File: src/rtl/alu_op_sequencer.sv
// Command-level controller for a shared 5-bit adder/subtractor: runs ADD/SUB/CMP in one
// pass and an unsigned 5x5 MUL as five shift-add iterations, returning 10-bit results.
module alu_op_sequencer #(
    parameter bit MUL_EN = 1'b1
) (
    input  logic       clk,
    input  logic       rst_n,
    input  logic       cmd_valid,
    output logic       cmd_ready,
    input  logic [1:0] cmd_op,
    input  logic [4:0] cmd_a,
    input  logic [4:0] cmd_b,
    output logic [4:0] adder_a,
    output logic [4:0] adder_b,
    output logic       adder_cin,
    input  logic [4:0] adder_result,
    input  logic       adder_cout,
    output logic       res_valid,
    input  logic       res_ready,
    output logic [9:0] res,
    output logic       flag_c,
    output logic       flag_z,
    output logic       flag_v,
    output logic       err
);

    localparam logic [1:0] OP_ADD = 2'b00;
    localparam logic [1:0] OP_SUB = 2'b01;
    localparam logic [1:0] OP_MUL = 2'b10;
    localparam logic [1:0] OP_CMP = 2'b11;

    typedef enum logic [1:0] {IDLE, EXEC, MUL, DONE} state_t;

    state_t     r_state;
    state_t     w_next;
    logic [1:0] r_op;
    logic [4:0] r_a;
    logic [4:0] r_q;
    logic [4:0] r_p;
    logic [2:0] r_cnt;
    logic [9:0] r_res;
    logic       r_c;
    logic       r_z;
    logic       r_v;
    logic       r_err;
    logic [9:0] w_shifted;
    logic       w_lastIter;

    // {P,Q} after one shift-add step: the adder's carry becomes the new P MSB.
    assign w_shifted  = {adder_cout, adder_result, r_q[4:1]};
    assign w_lastIter = (r_cnt == 3'd4);

    always_ff @(posedge clk or negedge rst_n) begin
        if (!rst_n) begin
            r_state <= IDLE;
        end else begin
            r_state <= w_next;
        end
    end

    always_comb begin
        w_next    = r_state;
        adder_a   = 5'd0;
        adder_b   = 5'd0;
        adder_cin = 1'b0;
        case (r_state)
            IDLE: begin
                if (cmd_valid) begin
                    w_next = ((cmd_op == OP_MUL) && MUL_EN) ? MUL : EXEC;
                end
            end
            EXEC: begin
                if (r_op != OP_MUL) begin
                    adder_a   = r_a;
                    adder_b   = r_q;
                    adder_cin = (r_op != OP_ADD);
                end
                w_next = DONE;
            end
            MUL: begin
                adder_a = r_p;
                adder_b = r_q[0] ? r_a : 5'd0;
                if (w_lastIter) begin
                    w_next = DONE;
                end
            end
            DONE: begin
                if (res_ready) begin
                    w_next = IDLE;
                end
            end
            default: w_next = IDLE;
        endcase
    end

    // Operand latching, multiply iterations and result/flag capture.
    always_ff @(posedge clk or negedge rst_n) begin
        if (!rst_n) begin
            r_op  <= OP_ADD;
            r_a   <= 5'd0;
            r_q   <= 5'd0;
            r_p   <= 5'd0;
            r_cnt <= 3'd0;
            r_res <= 10'd0;
            r_c   <= 1'b0;
            r_z   <= 1'b0;
            r_v   <= 1'b0;
            r_err <= 1'b0;
        end else begin
            case (r_state)
                IDLE: begin
                    if (cmd_valid) begin
                        r_op  <= cmd_op;
                        r_a   <= cmd_a;
                        r_q   <= cmd_b;
                        r_p   <= 5'd0;
                        r_cnt <= 3'd0;
                    end
                end
                EXEC: begin
                    if (r_op == OP_MUL) begin
                        r_res <= 10'd0;
                        r_c   <= 1'b0;
                        r_z   <= 1'b0;
                        r_v   <= 1'b0;
                        r_err <= 1'b1;
                    end else begin
                        r_res <= (r_op == OP_CMP) ? 10'd0 : {5'd0, adder_result};
                        r_c   <= adder_cout;
                        r_z   <= (adder_result == 5'd0);
                        r_err <= 1'b0;
                        if (r_op == OP_ADD) begin
                            r_v <= (r_a[4] == r_q[4]) && (adder_result[4] != r_a[4]);
                        end else begin
                            r_v <= (r_a[4] != r_q[4]) && (adder_result[4] != r_a[4]);
                        end
                    end
                end
                MUL: begin
                    r_p   <= w_shifted[9:5];
                    r_q   <= w_shifted[4:0];
                    r_cnt <= r_cnt + 3'd1;
                    if (w_lastIter) begin
                        r_res <= w_shifted;
                        r_c   <= 1'b0;
                        r_z   <= (w_shifted == 10'd0);
                        r_v   <= 1'b0;
                        r_err <= 1'b0;
                    end
                end
                default: begin
                end
            endcase
        end
    end

    assign cmd_ready = (r_state == IDLE);
    assign res_valid = (r_state == DONE);
    assign res       = r_res;
    assign flag_c    = r_c;
    assign flag_z    = r_z;
    assign flag_v    = r_v;
    assign err       = r_err;

endmodule

File: config.mk
export PLATFORM = asap7
export DESIGN_NAME = alu_op_sequencer
export DESIGN_NICKNAME = d
export VERILOG_FILES = /design/src/rtl/alu_op_sequencer.sv
export SDC_FILE = /design/constraint.sdc
export NUM_CORES = 1
export LEC_CHECK = 0
export BUFFER_PORTS_ARGS = -buffer_cell BUFx2_ASAP7_75t_R
export CAP_MARGIN = 25
export CORE_ASPECT_RATIO = 1.25
export CORE_MARGIN = 2.5
export CORE_UTILIZATION = 60
export CORNER = WC
export CTS_CLUSTER_SIZE = 14
export DETAILED_ROUTE_END_ITERATION = 12
export GPL_ROUTABILITY_DRIVEN = 1
export HOLD_SLACK_MARGIN = 15.0
export PLACE_DENSITY = 0.9
export SLEW_MARGIN = 20
export SYNTH_ARGS = -nofsm -noshare
export SYNTH_HDL_FRONTEND = slang
export SYNTH_SLANG_ARGS = --single-unit
File: constraint.sdc
# times in ps, capacitances in fF
create_clock -name clk -period 620 [get_ports clk]
set_clock_uncertainty 10 [all_clocks]
set_input_delay 124 -clock clk [delete_from_list [all_inputs] [get_ports clk]]
set_output_delay 124 -clock clk [all_outputs]
set_load 2 [all_outputs]
Word level (Yosys, flattened, before mapping):

Cells that the tools add are included.

* bits in registers: 36
* latch bits: 0
* memory bits (writable): 0
* bits in read-only memories: 0
* word-level logic and storage cells: 72
* memories: 0

* add/subtract/negate cells: 1
* multiply operators: 0
* divide/modulo/power cells: 0
* order comparisons: 0
* equality and inequality tests: 14
* shift operators: 0
* muxes and demuxes: 33
* bitwise operators: 0
* reduce and logical (&&, ||, !) cells: 13

Operator list (count)
* $pmux 5 s2: 4
* $mux 5: 7
* $pmux 10 s2: 1
* $eq 2x2->1 const B: 5
* $logic_not 10->1: 1
* $mux 10: 1
* $mux 1: 9
* $mux 2: 4
* $pmux 1 s2: 4
* $pmux 2 s4: 1
* $ne 2x2->1 const B: 3
* $pmux 3 s2: 1
* $reduce_and 2->1: 3
* $reduce_bool 2->1: 3
* $logic_not 5->1: 1
* $logic_not 2->1: 2
* $add 3x1->3 const B: 1
* $eq 3x3->1 const B: 1
* $mux 3: 1
* $reduce_and 3->1: 1
* $eq 2x1->1 const B: 1
* $logic_and 1x1->1: 2
* $ne 1x1->1: 2
* $ne 2x1->1 const B: 1
* $eq 1x1->1: 1

Depth between registers and ports, before layout:

Gate-level depths: netlist of run 1.

* word-level depth: 5
* mapped depth: 6

Worst setup path after synthesis of run 1:

OpenSTA, ideal clock, no wires.

* path kind: flip-flop to output port
* start: register r_state[0]
* end: output adder_b[0]
* data arrival time: 294.4 ps
* slack: 191.6 ps
* cell stages (with the launch flop): 5
* buffers on the path: 1
* cells stage by stage: DFFASRHQNx1 > INVx1 > BUFx2 > OR3x1 > OAI22x1

* cells in the longest elaborated chain, start to end: 2

RTL lines
* start: declaration: RTL line 34 `state_t r_state;`
* start signal: assignment: RTL line 57 `r_state <= w_next;`
* $eq 2x2->1 or $eq 2x1->1 (tied branches): RTL line 66 `case (r_state)`
* $pmux 5 s2 *: RTL line 66
* end: declaration: RTL line 14 `output logic [4:0] adder_b,`

Mark *: on every way between the ends. The rest lies on a longest branch, timed or not.

Final worst setup path of run 1:

Same ends and word-level chain as after synthesis.

==> results of run 1 <==
-- area by class of cell --
| class | count | area [um^2] |
|---|---|---|
| fill | 240 | 11.2 |
| tap | 56 | 1.63 |
| inverter | 36 | 1.68 |
| tie | 36 | 1.57 |
| multi-input combinational | 114 | 12.8 |
| clock inverter | 1 | 0.0729 |
| timing repair buffer | 52 | 3.99 |
| clock buffer | 7 | 0.714 |
| sequential | 36 | 13.6 |
-- how the worst max path moves through the flow --
stage / start / cells after the start / to / slack, ps
floorplan: r_state[0]$_DFFE_PN0P_ / 4 / adder_b[0] / 192
CTS: r_state[0]$_DFFE_PN0P_ / 5 / adder_b[0] / 32
detailed placement: r_state[0]$_DFFE_PN0P_ / 5 / adder_b[0] / 130
finish: r_state[0]$_DFFE_PN0P_ / 5 / adder_b[0] / 33
global placement: r_state[0]$_DFFE_PN0P_ / 5 / adder_b[4] / 138
global route: r_state[0]$_DFFE_PN0P_ / 5 / adder_a[0] / 10
-- Yosys cell counts, drive strengths merged --
library cell  instances  area share
AND3                  5       0.019
OA21                  6       0.020
OR2                   1      0.0029
DFFASRHQN            36        0.46
AO32                  7       0.027
OR3                  12       0.035
BUF                  18       0.058
OAI21                 8       0.031
AND2                  3      0.0088
AND4                  6       0.020
OR5                   1      0.0039
AO21                 18       0.056
TIEHI                 1      0.0015
AO221                 1      0.0049
AND5                  2       0.014
INV                  36       0.056
AOI211                1      0.0058
AOI22                 4       0.019
OR4                   1      0.0034
XNOR2                 3       0.016
NOR2                  9       0.028
OA211                 4       0.016
NAND2                 4       0.016
OAI22                11       0.054
AOI21                 6       0.023
AO22                  1      0.0044
-- stage by stage --
step                hold slack, ps  setup WS, ps  power (W)   util  cells
finish                        23.8          33.4   0.000320  0.763    338
global placement              75.4           138   0.000285  0.739    328
floorplan                     73.2           192   0.000264      -    240
detailed placement            76.9           130   0.000288  0.739    328
CTS                           39.3          31.9   0.000320  0.756    336
global route                  17.1          10.2   0.000333  0.763    338
-- cells in the final DEF (no fill, tap or decap), types with 2 or more instances in the layout --
cell type	instances
BUFx2	55
DFFASRHQNx1	36
TIEHIx1	36
INVx1	35
OR3x1	12
AO21x1	12
OAI22x1	11
NOR2x1	8
OAI21x1	8
AO32x1	7
OA21x2	6
AOI21x1	6
AND4x1	6
AO21x2	6
AND3x1	4
AOI22x1	4
OA211x2	4
AND2x2	3
XNOR2x2	3
NAND2x2	2
NAND2x1	2
BUFx8	2
-- registers in the layout, summed over array words and instances, names as in the netlist --
| name | flops |
|---|---|
| res | 10 |
| flag_v | 1 |
| flag_c | 1 |
| r_a | 5 |
| r_cnt | 3 |
| flag_z | 1 |
| r_op | 2 |
| err | 1 |
| r_p | 5 |
| r_state | 2 |
| r_q | 5 |
-- cell families (layout without fill, tap and decap cells) --
group | after synthesis | after routing | share of synthesized area
AO/OA/AOI/OAI | 67 | 67 | 0.262
XOR/XNOR | 3 | 3 | 0.0161
buffers and inverters | 54 | 96 | 0.114
flip-flops | 36 | 36 | 0.456
other | 1 | 36 | 0.00146
AND/OR/NAND/NOR | 44 | 44 | 0.151
-- per-layer routing --
metal	vias to the layer above	part of all wire	GRT usage
M3	169	0.49	0.114
M2	1184	0.30	0.102
M6	0	0	0
M5	2	0.066	0.0269
M4	41	0.13	0.0300
M7	-	0	0
M1	819	-	-
-- worst max-delay path, cell delays in order, from the launching register on --
cell         delay, ps
DFFASRHQNx1        103
INVx1               66
AND2x2              76
NAND2x2             54
OAI22x1             30
BUFx2               41
-- power groups by stage --
stage	clock, W	combinational (W)	sequential, W
CTS	0.0000330	0.000177	0.000110
finish	0.0000330	0.000176	0.000111
global placement	0	0.000174	0.000112
global route	0.0000348	0.000186	0.000112
floorplan	0	0.000157	0.000108
detailed placement	0	0.000176	0.000112
==> flow_summary.json, run 1 <==
{
  "final_hold_viol_count": 0,
  "critPathLaunchType": "register",
  "crit_type": "register to output pin",
  "rrSetupSlack_ps": 171,
  "diodes": 0,
  "design.core.area_um2": 47.4,
  "yosysSeqAreaShare": 0.456,
  "grt_pass1_wl_um": 1030,
  "synth_area_um2": 29.9,
  "ant_nets": 0,
  "design_area_um2": 36.1,
  "die_w_um": 11.3,
  "vdd_ir_drop_max_mv": 2.02,
  "rsz0062_at_grt": "false",
  "fin_crit_ps": 587,
  "cts_buffer_depth": 2,
  "area_growth_syn_to_layout_pct": 20.7,
  "critPathRequiredTime_ps": 486,
  "yosys_warnings": 1,
  "viasPerCell": 6.55,
  "numPortBuffers": 48,
  "grtUsageTotal": 0.0558,
  "ios": 49,
  "crit_arrival_ps": 453,
  "r2r_cells": 5,
  "place_area_um2": 35.0,
  "cts-root-buf": "BUFx2",
  "row_count": 28,
  "maxSlewHeadroom": 0.520,
  "numCtsBuffers": 5,
  "grt_pass1_vias": 2023,
  "die_h_um": 12.9,
  "drc_errors": 0,
  "ctsResizeCount": 0,
  "critPathCaptureType": "output pin",
  "r2r-end": "flag_z$_DFFE_PN0P_",
  "p_leak_nw": 337,
  "nets": 303,
  "drive_above_1_share": 0.316,
  "grt_max_degree": 37,
  "hp-class": "input pin to asynchronous set/reset pin",
  "p_int_w": 0.000181,
  "start_util": 0.632,
  "dr.pass1.iters": 4,
  "reg2reg_from": "r_state[1]$_DFFE_PN0P_",
  "htreeDepth": 2,
  "clock_latency_ps": 79,
  "drt-initial-drc-count": 83,
  "ys_ff_latch": 36,
  "dpl.hpwl_um": 531,
  "maxCapViolations": 0,
  "swShare": 0.434,
  "syn_area_per_cell_um2": 0.146,
  "cts_setup_buffers": 0,
  "setup_viol": 0,
  "status": "complete, no violations",
  "p_sw_w": 0.000139,
  "pwr-share-comb": 0.551,
  "syn-instance-count": 205,
  "tns_ps": 0,
  "avgRoutedWirePerCell_um": 1.97,
  "finalWirelength_um": 667,
  "wl_m2_um": 202,
  "path_clk_slew_ps": 52,
  "routed-via-count": 2215,
  "cp_max_fo": 12,
  "route.m4.wl_um": 89,
  "numClockSinks": 36,
  "cts_tree": "built",
  "worst_pin_slew_ps": 154,
  "grt_overflow": 0,
  "power_density_mw_per_mm2": 8850,
  "max_freq_mhz": 1700,
  "ys_types": 35,
  "wl_m3_um": 330,
  "final_max_slew_viol_count": 0,
  "gp_congestion": 0.514,
  "seq_power_share": 0.346,
  "fin_crit_sh": 0.946,
  "clockPowerShare": 0.103,
  "postCtsHoldBufs": 0,
  "dieArea_um2": 146
}
(Power assumes the default switching activity.)
==> run 2, diff against run 1 <==
--- a/config.mk
+++ b/config.mk
@@ -11,6 +11,7 @@
 export CORE_MARGIN = 2.5
 export CORE_UTILIZATION = 60
 export CORNER = WC
+export CTS_BUF_LIST = BUFx4_ASAP7_75t_R BUFx8_ASAP7_75t_R BUFx16f_ASAP7_75t_R
 export CTS_CLUSTER_SIZE = 14
 export DETAILED_ROUTE_END_ITERATION = 12
 export GPL_ROUTABILITY_DRIVEN = 1
==> run 2 against run 1 <==
Compared with the run above:
- worst setup slack worse by 1.5 ps
- critical path depth unchanged
- core utilization rose by 0.31 points
- wire length up 0.45%
- worst hold slack improved by 5.7 ps
- combinational power is essentially flat
- non-clock buffer count unchanged
- final cell count is the same
- largest cell class unchanged
- flip-flop and latch count unchanged
- maximum frequency fell by 0.26%
- clock power grew 15%
- clock-buffer cell count did not move
- critical endpoint unchanged
==> flow_summary.json, run 2 (synthesis gave the netlist of run 1 again) <==
{
  "stdcell_count": 338,
  "wl_m2_um": 204,
  "cp.buffers_inverters": 2,
  "crit_path_max_incr_delay_ps": 97,
  "finalPower_w": 0.000326,
  "grt_use_m3": 0.116,
  "drc_errors": 0,
  "use_m2": 0.102,
  "fin_util": 0.766,
  "grt_overflow": 0,
  "numClockSinks": 36,
  "grt_pass1_wl_um": 1030,
  "hp-class": "input pin to asynchronous set/reset pin",
  "crit_arrival_ps": 454,
  "area_growth_syn_to_layout_pct": 21.2,
  "setup_ws_ps": 31.8,
  "rrSetupSlack_ps": 169,
  "die_w_um": 11.3,
  "postCtsHoldBufs": 0,
  "numPortBuffers": 48,
  "crit_family": "simple AND/OR/NAND/NOR gates",
  "maxCapViolations": 0,
  "maxSlewHeadroom": 0.512,
  "row_count": 28,
  "drive_above_1_share": 0.316,
  "power_density_mw_per_mm2": 8980,
  "crit_type": "register to output pin",
  "vdd_ir_drop_max_mv": 2.09,
  "viasPerCell": 6.54,
  "tns_ps": 0,
  "rsz0062_at_grt": "false",
  "gp_congestion": 0.514,
  "place_ws_ps": 130,
  "ant_nets": 0,
  "avgRoutedWirePerCell_um": 1.98,
  "setup_viol": 0,
  "cts-root-buf": "BUFx4",
  "dpl.hpwl_um": 531,
  "routed-via-count": 2212,
  "grtUsageTotal": 0.0556,
  "die_h_um": 12.9,
  "ios": 49,
  "dr.pass1.iters": 4,
  "drt-initial-drc-count": 86,
  "cp_slowest_cell": "DFFASRHQNx1",
  "fin_crit_ps": 588,
  "finalWirelength_um": 670,
  "status": "complete, no violations",
  "max_freq_mhz": 1700,
  "cts_buffer_depth": 2,
  "worst_pin_slew_ps": 156,
  "route.m4.wl_um": 90,
  "path_clk_slew_ps": 33,
  "numCtsBuffers": 5,
  "dp.cells": 328,
  "critPathCaptureType": "output pin",
  "ctsResizeCount": 0,
  "grt_pass1_vias": 2052,
  "largest_reg_flops": 10,
  "dieArea_um2": 146,
  "layout_commonest_cell": "BUFx2",
  "cp_cell_sequence": "INVx1 -> AND2x2 -> NAND2x2 -> OAI22x1 -> BUFx2",
  "diodes": 0,
  "cts_tree": "built",
  "cp_max_fo": 12,
  "critPathLaunchType": "register",
  "clock_latency_ps": 79,
  "top_usage_layer": "M3",
  "layout_common_cells": "BUFx2, DFFASRHQNx1, TIEHIx1",
  "start_util": 0.632,
  "final_max_slew_viol_count": 0,
  "grt_max_degree": 37,
  "final_hold_viol_count": 0,
  "cts_setup_buffers": 0,
  "wl_m3_um": 332,
  "critPathRequiredTime_ps": 486,
  "htreeDepth": 2,
  "nets": 303,
  "fin_crit_sh": 0.949,
  "design.core.area_um2": 47.4,
  "grt_use_m4": 0.0283,
  "p_leak_nw": 340
}
[run 2: changes by cell type in the layout (fill, tap and decap cells not counted)]
cell and delta:
BUFx2 -5, BUFx4 +5
[run 2: worst paths after layout]
check / startpoint / endpoint / depth (start not counted)
max in group asynchronous: rst_n / res[5]$_DFFE_PN0P_ / 3
worst min register to register: r_cnt[2]$_DFFE_PN0P_ / r_cnt[2]$_DFFE_PN0P_ / 1
min in group clk: res_ready / r_state[1]$_DFFE_PN0P_ / 2
worst min-delay path: rst_n / r_p[4]$_DFFE_PN0P_ / 1
worst max register to register: r_state[1]$_DFFE_PN0P_ / flag_z$_DFFE_PN0P_ / 5
worst max-delay path: r_state[0]$_DFFE_PN0P_ / adder_b[0] / 5
[run 2: per-layer routing]
metal / vias up / share of wire
M7: - / 0
M6: 0 / 0
M5: 0 / 0.064
M4: 38 / 0.13
M3: 183 / 0.50
M2: 1172 / 0.30
M1: 819 / -
[run 2: layout make-up]
class	count	area, um^2
clock buffer	7	0.860
tie	36	1.57
fill	237	11.1
multi-input combinational	114	12.8
sequential	36	13.6
tap	56	1.63
inverter	36	1.68
clock inverter	1	0.0729
timing repair buffer	52	3.99
[run 2: through the flow]
step	hold slack, ps	cell area, um^2
final	29.4	36.3
after global routing	27.9	36.3
after CTS	45.4	35.9
after detailed placement	76.9	35.0
after global placement	75.4	35.0
after floorplan	73.2	31.5
[run 2: worst register-to-register path, delay by kind of cell, from the launching register on]
| kind | cells | stage delay (ps) |
|---|---|---|
| AO/OA/AOI/OAI | 1 | 64 |
| buffers and inverters | 2 | 114 |
| AND/OR/NAND/NOR | 2 | 158 |
| flip-flops | 1 | 99 |
[run 2: power by group]
part	switching, W	internal, W	leakage, nW	total (W)
Combinational	0.0000974	0.0000793	243	0.000177
Sequential	0.0000244	0.0000864	81.6	0.000111
Clock	0.0000174	0.0000204	15.9	0.0000378
Total	0.000139	0.000186	340	0.000326
==> run 3, diff against run 2 <==
--- a/config.mk
+++ b/config.mk
@@ -9,14 +9,14 @@
 export CAP_MARGIN = 25
 export CORE_ASPECT_RATIO = 1.25
 export CORE_MARGIN = 2.5
-export CORE_UTILIZATION = 60
+export CORE_UTILIZATION = 55
 export CORNER = WC
 export CTS_BUF_LIST = BUFx4_ASAP7_75t_R BUFx8_ASAP7_75t_R BUFx16f_ASAP7_75t_R
 export CTS_CLUSTER_SIZE = 14
 export DETAILED_ROUTE_END_ITERATION = 12
 export GPL_ROUTABILITY_DRIVEN = 1
 export HOLD_SLACK_MARGIN = 15.0
-export PLACE_DENSITY = 0.9
+export PLACE_DENSITY = 0.84
 export SLEW_MARGIN = 20
 export SYNTH_ARGS = -nofsm -noshare
 export SYNTH_HDL_FRONTEND = slang
==> constraint.sdc (replaced) <==
# times in ps, capacitances in fF
create_clock -name clk -period 580 [get_ports clk]
set_clock_uncertainty 10 [all_clocks]
set_input_delay 116 -clock clk [delete_from_list [all_inputs] [get_ports clk]]
set_output_delay 116 -clock clk [all_outputs]
set_load 2 [all_outputs]
==> run 3 against run 2 <==
Compared with the run above:
- final cell count grew 0.89%
- critical path depth shrank 1
- worst setup slack lost 6.1 ps
- non-clock buffer count grew 2
- wire length shrank 1.2%
- worst hold slack lost 11 ps
- critical endpoint is now adder_a[4]
==> flow_summary.json, run 3 (synthesis gave the netlist of run 1 again) <==
{
  "swShare": 0.432,
  "htreeDepth": 2,
  "place_ws_ps": 114,
  "dr.pass1.iters": 4,
  "cts-root-buf": "BUFx4",
  "cp_slowest_cell": "DFFASRHQNx1",
  "crit_family": "simple AND/OR/NAND/NOR gates",
  "cts_tree": "built",
  "layout_commonest_cell": "BUFx2",
  "grt_use_m3": 0.104,
  "drive_above_1_share": 0.318,
  "fin_crit_ps": 554,
  "ctsResizeCount": 0,
  "viasPerCell": 6.28,
  "power_density_mw_per_mm2": 9400,
  "crit_path_max_incr_delay_ps": 135,
  "final_max_slew_viol_count": 0,
  "clockPowerShare": 0.095,
  "cts_setup_buffers": 0,
  "rsz0062_at_grt": "false",
  "start_util": 0.585,
  "max_freq_mhz": 1800,
  "final_hold_viol_count": 0,
  "grt_use_m4": 0.0235,
  "maxSlewHeadroom": 0.500,
  "largest_reg_flops": 10,
  "grt_max_degree": 37,
  "die_h_um": 13.2,
  "rrSetupSlack_ps": 131,
  "p_int_w": 0.000193,
  "numCtsBuffers": 5,
  "avgRoutedWirePerCell_um": 1.94,
  "numClockSinks": 36,
  "seq_power_share": 0.353,
  "critPathLaunchType": "register",
  "p_sw_w": 0.000147,
  "maxCapViolations": 0,
  "cp_cell_sequence": "AND2x2 -> NAND2x2 -> OAI22x1 -> BUFx2",
  "diodes": 0,
  "use_m2": 0.102,
  "row_count": 29,
  "place_area_um2": 35.2,
  "cp_max_fo": 10,
  "p_leak_nw": 339,
  "finalWirelength_um": 662,
  "hold_slack_ps": 18.2,
  "hp-class": "input pin to asynchronous set/reset pin",
  "ant_nets": 0,
  "ios": 49,
  "pwr-share-comb": 0.552,
  "routed-via-count": 2143,
  "grt_overflow": 0,
  "layout_common_cells": "BUFx2, DFFASRHQNx1, TIEHIx1",
  "drt-initial-drc-count": 42,
  "clock_latency_ps": 78,
  "grtUsageTotal": 0.0521,
  "top_usage_layer": "M3",
  "critPathCaptureType": "output pin",
  "finalPower_w": 0.000341,
  "crit_type": "register to output pin",
  "grt_pass1_wl_um": 1050,
  "vdd_ir_drop_max_mv": 2.09,
  "design_area_um2": 36.3,
  "cts_buffer_depth": 2,
  "path_clk_slew_ps": 31,
  "design.core.area_um2": 51.2,
  "crit_arrival_ps": 428,
  "status": "complete, no violations",
  "dieArea_um2": 154,
  "cp.buffers_inverters": 1,
  "drc_errors": 0,
  "tns_ps": 0,
  "critPathRequiredTime_ps": 454,
  "grt_pass1_vias": 1981,
  "fin_crit_sh": 0.956,
  "worst_pin_slew_ps": 160,
  "gp_congestion": 0.510,
  "dpl.hpwl_um": 530,
  "nFillCells": 285,
  "nets": 305,
  "die_w_um": 11.6,
  "setup_ws_ps": 25.7,
  "area_growth_syn_to_layout_pct": 21.2,
  "setup_viol": 0,
  "postCtsHoldBufs": 0,
  "numPortBuffers": 48
}
==> run 3: cell count changes in the layout (fill, tap and decap cells not counted), sizes merged <==
cell,previous run,this run
BUF,59,60
==> run 3: power by group through the flow <==
stage / clock (W) / sequential, W / combinational, W
after global placement: 0 / 0.000121 / 0.000186
final: 0.0000324 / 0.000120 / 0.000188
after detailed placement: 0 / 0.000122 / 0.000188
after floorplan: 0 / 0.000115 / 0.000167
after CTS: 0.0000326 / 0.000120 / 0.000188
after global routing: 0.0000344 / 0.000123 / 0.000198
==> run 3: final timing paths <==
| check | cells after the start | startpoint | to |
|---|---|---|---|
| setup / recovery | 4 | r_state[1]$_DFFE_PN0P_ | adder_a[4] |
| hold / removal | 1 | rst_n | r_p[4]$_DFFE_PN0P_ |
| setup reg to reg | 5 | r_state[1]$_DFFE_PN0P_ | err$_DFFE_PN0P_ |
| hold reg to reg | 1 | r_cnt[2]$_DFFE_PN0P_ | r_cnt[2]$_DFFE_PN0P_ |
| max in group asynchronous | 3 | rst_n | r_state[0]$_DFFE_PN0P_ |
| min in group clk | 2 | res_ready | r_state[1]$_DFFE_PN0P_ |
==> run 3: per-layer routing <==
metal  wire (um)  part of all wire
M2           213              0.32
M3           330              0.50
M4            72              0.11
M5            45             0.068
M6             0                 0
M7             0                 0
==> run 3: metrics by stage <==
stage	std cells	utilization
finish	341	0.709
global route	341	0.709
CTS	339	0.701
detailed placement	332	0.688
global placement	332	0.688
floorplan	240	-
==> run 3: cell type report <==
class | instances | area, um^2 | share of cell area
Timing Repair Buffer | 54 | 4.20 | 0.116
Multi-Input combinational cell | 114 | 12.8 | 0.353
Tie cell | 36 | 1.57 | 0.0434
Clock buffer | 6 | 0.612 | 0.0169
Clock inverter | 1 | 0.0583 | 0.00161
Sequential cell | 36 | 13.6 | 0.376
Inverter | 36 | 1.68 | 0.0462
Tap cell | 58 | 1.69 | 0.0466
